## src/rtl/subword_mem_sequencer_if.sv

```systemverilog
// Bundle between the MEM stage / datapath controller, the sequencer and the
// word-wide data memory. The slave modport is the sequencer's view.
interface subword_mem_sequencer_if #(
   parameter int AW = 30
);
   logic          start;
   logic [2:0]    memop;
   logic [31:0]   addr;
   logic [31:0]   writedata;
   logic          stall;
   logic          done;
   logic          addrerr;
   logic [31:0]   readdata;
   logic [AW-1:0] memaddr;
   logic          memread;
   logic          memwrite;
   logic [31:0]   memwrdata;
   logic [31:0]   memrddata;

   modport slave (
      input  start, memop, addr, writedata, memrddata,
      output stall, done, addrerr, readdata, memaddr, memread, memwrite, memwrdata
   );

   modport master (
      output start, memop, addr, writedata, memrddata,
      input  stall, done, addrerr, readdata, memaddr, memread, memwrite, memwrdata
   );
endinterface

```

## src/rtl/subword_mem_sequencer.sv

```systemverilog
// Multi-cycle MEM-stage controller for byte/half/word loads and stores on a
// word-wide memory; sub-word stores are done as read-modify-write.
module subword_mem_sequencer #(
   parameter int RD_LAT = 1,
   parameter int AW     = 30
) (
   input logic                  clk,
   input logic                  rst,
   subword_mem_sequencer_if.slave bus
);

   typedef enum logic [2:0] {IDLE, RD, WAIT, WR, DONE} state_t;

   typedef enum logic [2:0] {
      OP_LW  = 3'b000,
      OP_LH  = 3'b001,
      OP_LHU = 3'b010,
      OP_LB  = 3'b011,
      OP_LBU = 3'b100,
      OP_SW  = 3'b101,
      OP_SH  = 3'b110,
      OP_SB  = 3'b111
   } memop_t;

   localparam int CNT_W = 3;

   state_t        state_q, state_d;
   memop_t        op_q;
   memop_t        op_in;
   logic [1:0]    lane_q;
   logic [15:0]   wdata_q;
   logic          err_q;
   logic [CNT_W-1:0] cnt_q;
   logic [31:0]   readdata_q;
   logic [31:0]   memwrdata_q;
   logic [AW-1:0] memaddr_q;
   logic          accept;
   logic          misaligned;
   logic          last_wait;

   function automatic logic is_load(input memop_t op);
      return (op == OP_LW) || (op == OP_LH) || (op == OP_LHU) ||
             (op == OP_LB) || (op == OP_LBU);
   endfunction

   function automatic logic check_misaligned(input memop_t op, input logic [1:0] a);
      case (op)
         OP_LW, OP_SW:          return a != 2'b00;
         OP_LH, OP_LHU, OP_SH:  return a[0];
         default:               return 1'b0;
      endcase
   endfunction

   function automatic logic [31:0] load_extend(input memop_t op, input logic [1:0] lane,
                                               input logic [31:0] w);
      logic [7:0]  b;
      logic [15:0] h;
      b = w[{lane, 3'b000} +: 8];
      h = lane[1] ? w[31:16] : w[15:0];
      case (op)
         OP_LB:   return {{24{b[7]}}, b};
         OP_LBU:  return {24'h0, b};
         OP_LH:   return {{16{h[15]}}, h};
         OP_LHU:  return {16'h0, h};
         default: return w;
      endcase
   endfunction

   function automatic logic [31:0] store_merge(input memop_t op, input logic [1:0] lane,
                                               input logic [31:0] w, input logic [15:0] wd);
      logic [31:0] r;
      r = w;
      if (op == OP_SB)
         r[{lane, 3'b000} +: 8] = wd[7:0];
      else if (lane[1])
         r[31:16] = wd;
      else
         r[15:0] = wd;
      return r;
   endfunction

   assign op_in      = memop_t'(bus.memop);
   assign accept     = (state_q == IDLE) && bus.start;
   assign misaligned = check_misaligned(op_in, bus.addr[1:0]);
   assign last_wait  = (state_q == WAIT) && (cnt_q == CNT_W'(RD_LAT - 1));

   // NOTE: sequential state uses non-blocking assignments so every register
   // samples the pre-edge values regardless of process evaluation order.
   always_ff @(posedge clk or negedge rst) begin
      if (!rst) state_q <= IDLE;
      else      state_q <= state_d;
   end

   // NOTE: every output of this block is given a default first, so no path
   // leaves a signal unassigned and no latch is inferred.
   always_comb begin
      state_d       = state_q;
      bus.stall     = 1'b0;
      bus.done      = 1'b0;
      bus.addrerr   = 1'b0;
      bus.memread   = 1'b0;
      bus.memwrite  = 1'b0;
      case (state_q)
         IDLE: begin
            bus.stall = bus.start & rst;
            if (bus.start) begin
               if (misaligned)          state_d = DONE;
               else if (op_in == OP_SW) state_d = WR;
               else                     state_d = RD;
            end
         end
         RD: begin
            bus.stall   = 1'b1;
            bus.memread = 1'b1;
            state_d     = WAIT;
         end
         WAIT: begin
            bus.stall = 1'b1;
            if (last_wait) state_d = is_load(op_q) ? DONE : WR;
         end
         WR: begin
            bus.stall    = 1'b1;
            bus.memwrite = 1'b1;
            state_d      = DONE;
         end
         DONE: begin
            bus.done    = 1'b1;
            bus.addrerr = err_q;
            state_d     = IDLE;
         end
         default: state_d = IDLE;
      endcase
   end

   // Request latch, wait counter, load capture and store merge.
   always_ff @(posedge clk or negedge rst) begin
      if (!rst) begin
         op_q        <= OP_LW;
         lane_q      <= 2'b00;
         wdata_q     <= 16'h0;
         err_q       <= 1'b0;
         cnt_q       <= '0;
         readdata_q  <= 32'h0;
         memwrdata_q <= 32'h0;
         memaddr_q   <= '0;
      end else begin
         if (accept) begin
            op_q    <= op_in;
            lane_q  <= bus.addr[1:0];
            wdata_q <= bus.writedata[15:0];
            err_q   <= misaligned;
            // A rejected access leaves the memory-side registers untouched.
            if (!misaligned) begin
               memaddr_q <= bus.addr[AW+1:2];
               if (op_in == OP_SW) memwrdata_q <= bus.writedata;
            end
         end

         if (state_q == RD)        cnt_q <= '0;
         else if (state_q == WAIT) cnt_q <= cnt_q + 1'b1;

         if (last_wait) begin
            if (is_load(op_q)) readdata_q  <= load_extend(op_q, lane_q, bus.memrddata);
            else               memwrdata_q <= store_merge(op_q, lane_q, bus.memrddata, wdata_q);
         end
      end
   end

   assign bus.readdata  = readdata_q;
   assign bus.memwrdata = memwrdata_q;
   assign bus.memaddr   = memaddr_q;

endmodule

```

## src/flat_wrapper.sv

```systemverilog
// flat-port wrapper written by rule: the top's interface ports become plain ports
module subword_mem_sequencer_flat 
#(
   parameter int RD_LAT = 1,
   parameter int AW     = 30
)
  (clk, rst, bus_start, bus_memop, bus_addr, bus_writedata, bus_memrddata, bus_stall, bus_done, bus_addrerr, bus_readdata, bus_memaddr, bus_memread, bus_memwrite, bus_memwrdata);
  subword_mem_sequencer_if #(.AW(AW)) bus_i ();
  input logic clk;
  input logic rst;
  input wire logic [$bits(bus_i.start)-1:0] bus_start;
  input wire logic [$bits(bus_i.memop)-1:0] bus_memop;
  input wire logic [$bits(bus_i.addr)-1:0] bus_addr;
  input wire logic [$bits(bus_i.writedata)-1:0] bus_writedata;
  input wire logic [$bits(bus_i.memrddata)-1:0] bus_memrddata;
  output wire logic [$bits(bus_i.stall)-1:0] bus_stall;
  output wire logic [$bits(bus_i.done)-1:0] bus_done;
  output wire logic [$bits(bus_i.addrerr)-1:0] bus_addrerr;
  output wire logic [$bits(bus_i.readdata)-1:0] bus_readdata;
  output wire logic [$bits(bus_i.memaddr)-1:0] bus_memaddr;
  output wire logic [$bits(bus_i.memread)-1:0] bus_memread;
  output wire logic [$bits(bus_i.memwrite)-1:0] bus_memwrite;
  output wire logic [$bits(bus_i.memwrdata)-1:0] bus_memwrdata;
  assign bus_i.start = bus_start;
  assign bus_i.memop = bus_memop;
  assign bus_i.addr = bus_addr;
  assign bus_i.writedata = bus_writedata;
  assign bus_i.memrddata = bus_memrddata;
  assign bus_stall = bus_i.stall;
  assign bus_done = bus_i.done;
  assign bus_addrerr = bus_i.addrerr;
  assign bus_readdata = bus_i.readdata;
  assign bus_memaddr = bus_i.memaddr;
  assign bus_memread = bus_i.memread;
  assign bus_memwrite = bus_i.memwrite;
  assign bus_memwrdata = bus_i.memwrdata;
  subword_mem_sequencer #(.RD_LAT(RD_LAT), .AW(AW)) u_core (.clk(clk), .rst(rst), .bus(bus_i));
endmodule
```

## config.mk

```make
export PLATFORM = ihp-sg13g2
export DESIGN_NAME = subword_mem_sequencer_flat
export DESIGN_NICKNAME = d
export VERILOG_FILES = /design/src/rtl/subword_mem_sequencer_if.sv /design/src/rtl/subword_mem_sequencer.sv /design/src/flat_wrapper.sv
export SDC_FILE = /design/constraint.sdc
export NUM_CORES = 1
export LEC_CHECK = 0
export BUFFER_PORTS_ARGS = -buffer_cell sg13g2_buf_2
export CELL_PAD_IN_SITES_DETAIL_PLACEMENT = 1
export CELL_PAD_IN_SITES_GLOBAL_PLACEMENT = 2
export CORE_MARGIN = 25
export CORE_UTILIZATION = 25
export CTS_CLUSTER_DIAMETER = 60
export DETAILED_ROUTE_END_ITERATION = 10
export PLACE_DENSITY_LB_ADDON = 0.1
export SLEW_MARGIN = 20
export SYNTH_ARGS = -nofsm -noshare
export SYNTH_HDL_FRONTEND = slang
export SYNTH_SLANG_ARGS = --single-unit
```

## constraint.sdc

```tcl
create_clock -name clk -period 1.46 [get_ports clk]
set_input_delay 0.073 -clock clk [delete_from_list [all_inputs] [get_ports clk]]
set_output_delay 0.073 -clock clk [all_outputs]
set_load 0.01 [all_outputs]
```

==> flow_metrics.py <==
metrics = {
    "run_status": {
        "status": "complete, but fails checks",
        "violations": "fanout limit",
    },
    "logic_synthesis": {
        "synth_cells": 665,
        "synth_compound_area_frac": 0.157,
        "yosysUniqueCellTypes": 34,
        "synth_comb_area_leader": "compound AO/OA/AOI/OAI gates",
        "synth-simple-area-share": 0.114,
        "synth_top_area_frac": 0.502,
        "synthMuxAreaShare": 0.133,
        "synth_common_cells": "122 x dfrbpq_1, 87 x mux2_1, 73 x o21ai_1",
        "yosysWarnings": 1,
        "ys_seq_elements": 122,
        "synthTopCellsByArea": "dfrbpq_1 50%, mux2_1 13%, o21ai_1 5.6%, a22oi_1 5.0%, a21oi_1 3.7%",
        "synth_xor_xnor_area_share": 0.00366,
        "synth_nets": 767,
        "netlist_area_um2": 11900,
        "synth-main-ff-cell": "dfrbpq_1",
        "yosysMostFrequentCell": "dfrbpq_1",
        "synth-seq-area-share": 0.502,
        "yosys.area.top_type": "dfrbpq_1",
        "avgSynthCellArea_um2": 17.9,
    },
    "clocking": {
        "insertion_delay_ps": 370,
        "clk_pin_slew_ps": 20,
        "htreeDepth": 5,
        "cts.sinks": 122,
        "cts_tree": "built",
        "cts_root_buffer": "buf_8",
        "clock_path_buffers": 3,
        "cts_buffers": 49,
    },
    "sta": {
        "rsz0062_at_grt": "no",
        "fin_skew_ps": 5.88,
        "drv_slew": 0,
        "min_period_ps": 1340,
        "hold_viol_final": 0,
        "drv_fanout": 1,
        "holdWs_ps": 27.3,
        "tightest_slew_ps": 336,
        "min_period_over_period": 0.917,
        "slew_headroom": 0.866,
        "setup_viol": 0,
        "setup_ws_ps": 121,
        "fmax_ghz": 0.747,
    },
    "floorplan": {
        "die_area_um2": 72000,
        "core_um2": 46800,
        "die_w_um": 268,
        "ioPinCount": 201,
        "taps": 0,
        "std_cell_rows": 57,
        "fp.dieH_um": 268,
        "start_util": 0.254,
    },
    "final_layout": {
        "fillers": 3266,
        "nets": 1157,
        "fin_util": 0.361,
        "area_growth_pct": 41.9,
        "drive_gt1_frac": 0.274,
        "diodes": 0,
        "final_cells": 1059,
    },
    "route": {
        "drt_iter0_drc": 185,
        "metal4WireLength_um": 226,
        "vias": 6145,
        "wl_per_cell_um": 35.9,
        "vias_per_cell": 5.80,
        "dr.pass1.iters": 4,
        "routed_wl_mm": 38.0,
        "drcViolationCount": 0,
        "ant_nets": 0,
        "wl_metal3_mm": 17.6,
        "metal2_length_mm": 20.2,
    },
    "grt": {
        "grt_max_degree": 17,
        "grt_pass1_wl_mm": 55.1,
        "grt_overflow": 0,
        "antenna_found_initial": 0,
        "first_global_vias": 6940,
        "track_usage": 0.0686,
    },
    "critical_path": {
        "worst-endpoint-arrival_ps": 1570,
        "critPathLaunchType": "flop",
        "end_kind": "flop",
        "crit_type": "reg -> reg",
        "r2r_cells": 7,
        "critical_path_buf_inv_count": 3,
        "r2r_slack_ps": 120,
        "crit_chain": "nor2b_2, and4_1, buf_8, buf_4, buf_1, nor2_1, a21oi_1",
        "reg2reg_from": "u_core.state_q[1]",
        "r2r-end": "u_core.bus.memwrdata[21]",
        "slowest_stage": "dfrbpq_1",
        "crit_family": "simple AND/OR/NAND/NOR gates",
        "cp.required_ps": 1690,
        "critical_path.max_stage_delay_ps": 250,
        "crit_fanout": 8,
    },
    "placement": {
        "place.gp.congestion": 0.542,
        "dpl.hpwl_mm": 30.5,
        "place_inst": 907,
        "io_buffer_count": 200,
        "place_ws_ps": -62.6,
    },
    "power_and_ir_drop": {
        "ir_drop_mv": 14.0,
        "leakage_nw": 1930,
        "p_per_area_nw_per_um2": 1060,
    },
    "hold_path": {
        "hold_path_end": "u_core.bus.memwrdata[9]",
        "hold_start": "bus_memrddata[9]",
        "worstHoldPathCells": 4,
        "hold_class": "in -> reg",
    },
    "flow_run": {
        "maxCapViolCount": 0,
    },
}
==> metrics by stage <==
| step | area [µm²] | setup TNS, ps | total power [mW] |
|---|---|---|---|
| final | 16900 | 0 | 18.0 |
| after global routing | 16900 | 0 | 19.1 |
| after CTS | 16900 | 0 | 18.2 |
| after detailed placement | 13800 | -439 | 13.3 |
| after global placement | 13800 | 0 | 13.2 |
| after floorplan | 11900 | 0 | 11.1 |
==> where the power goes <==
part | switching [mW] | internal (mW)
registers | 0.702 | 6.77
clock network | 1.35 | 3.25
logic | 3.10 | 2.79
total | 5.15 | 12.8
==> how the worst max path moves through the flow <==
stage	cells after the start	startpoint	to
after CTS	7	u_core.state_q[1]	u_core.bus.memwrdata[29]
after global routing	6	u_core.state_q[1]	u_core.bus.readdata[27]
after global placement	7	u_core.state_q[1]	u_core.bus.memwrdata[29]
after detailed placement	6	u_core.state_q[1]	u_core.bus.memaddr[20]
final	7	u_core.state_q[1]	u_core.bus.memwrdata[21]
after floorplan	8	u_core.state_q[1]	u_core.bus.memwrdata[3]
==> layer usage <==
| metal | up-vias | GRT usage | part of all wire |
|---|---|---|---|
| Metal4 | 0 | 0 | 0.0059 |
| Metal3 | 42 | 0.115 | 0.46 |
| Metal5 | - | 0 | 0 |
| Metal2 | 2914 | 0.164 | 0.53 |
| Metal1 | 3189 | - | - |
==> cell usage in the layout, fill, tap and decap left out, drive strengths merged <==
cell / Yosys / routed
nor3: 3 / 3
nor4: 2 / 2
inv: 51 / 57
nand3b: 4 / 4
nor2: 57 / 57
xor2: 1 / 1
o21ai: 73 / 73
a21oi: 51 / 51
and4: 2 / 2
a221oi: 8 / 8
and3: 2 / 2
and2: 11 / 11
nor2b: 6 / 6
a22oi: 55 / 55
or2: 5 / 5
mux2: 87 / 87
a21o: 2 / 2
or3: 1 / 1
dfrbpq: 122 / 122
nand2: 39 / 39
dlygate4sd3: 0 / 95
nand2b: 25 / 25
buf: 53 / 346
nand4: 1 / 1
xnor2: 2 / 2
nand3: 2 / 2
==> worst reg2reg max path: cells and delay by family (launching register included) <==
| kind | cells | stage delay, ps |
|---|---|---|
| flops | 1 | 250 |
| buf+inv | 3 | 380 |
| compound gates | 1 | 90 |
| simple gates | 3 | 490 |
==> cell families (layout without fill, tap and decap cells) <==
family / after synthesis / after routing
AOI/OAI and AO/OA: 189 / 189
and+or+nand+nor: 160 / 160
DFF: 122 / 122
buffers and inverters: 104 / 498
muxes: 87 / 87
xor gates and xnor gates: 3 / 3
==> layout make-up <==
| type | instances | area [µm²] | area share |
|---|---|---|---|
| Clock inverter | 6 | 32.7 | 0.00193 |
| Clock buffer | 49 | 1500 | 0.0890 |
| Inverter | 51 | 285 | 0.0169 |
| Sequential cell | 122 | 5980 | 0.354 |
| Multi-Input combinational cell | 439 | 4860 | 0.287 |
| Timing Repair Buffer | 392 | 4250 | 0.251 |
==> flip-flops by register name, indices dropped and copies added, names as in the netlist <==
name / count
u_core.bus.memaddr: 30
u_core.bus.memwrdata: 32
u_core.bus.readdata: 32
u_core.cnt_q: 3
u_core.err_q: 1
u_core.lane_q: 2
u_core.op_q: 3
u_core.state_q: 3
u_core.wdata_q: 16
==> repair_timing <==
item / CTS / global route
hold endpoints to repair: 107 / 1
hold buffers: 94 / 1
pin swaps: 1 / 0
setup endpoints to repair: 8 / 1
setup buffers: 2 / 0
resized for setup: 0 / 1
No activity file was read; power rests on OpenSTA's default activity.
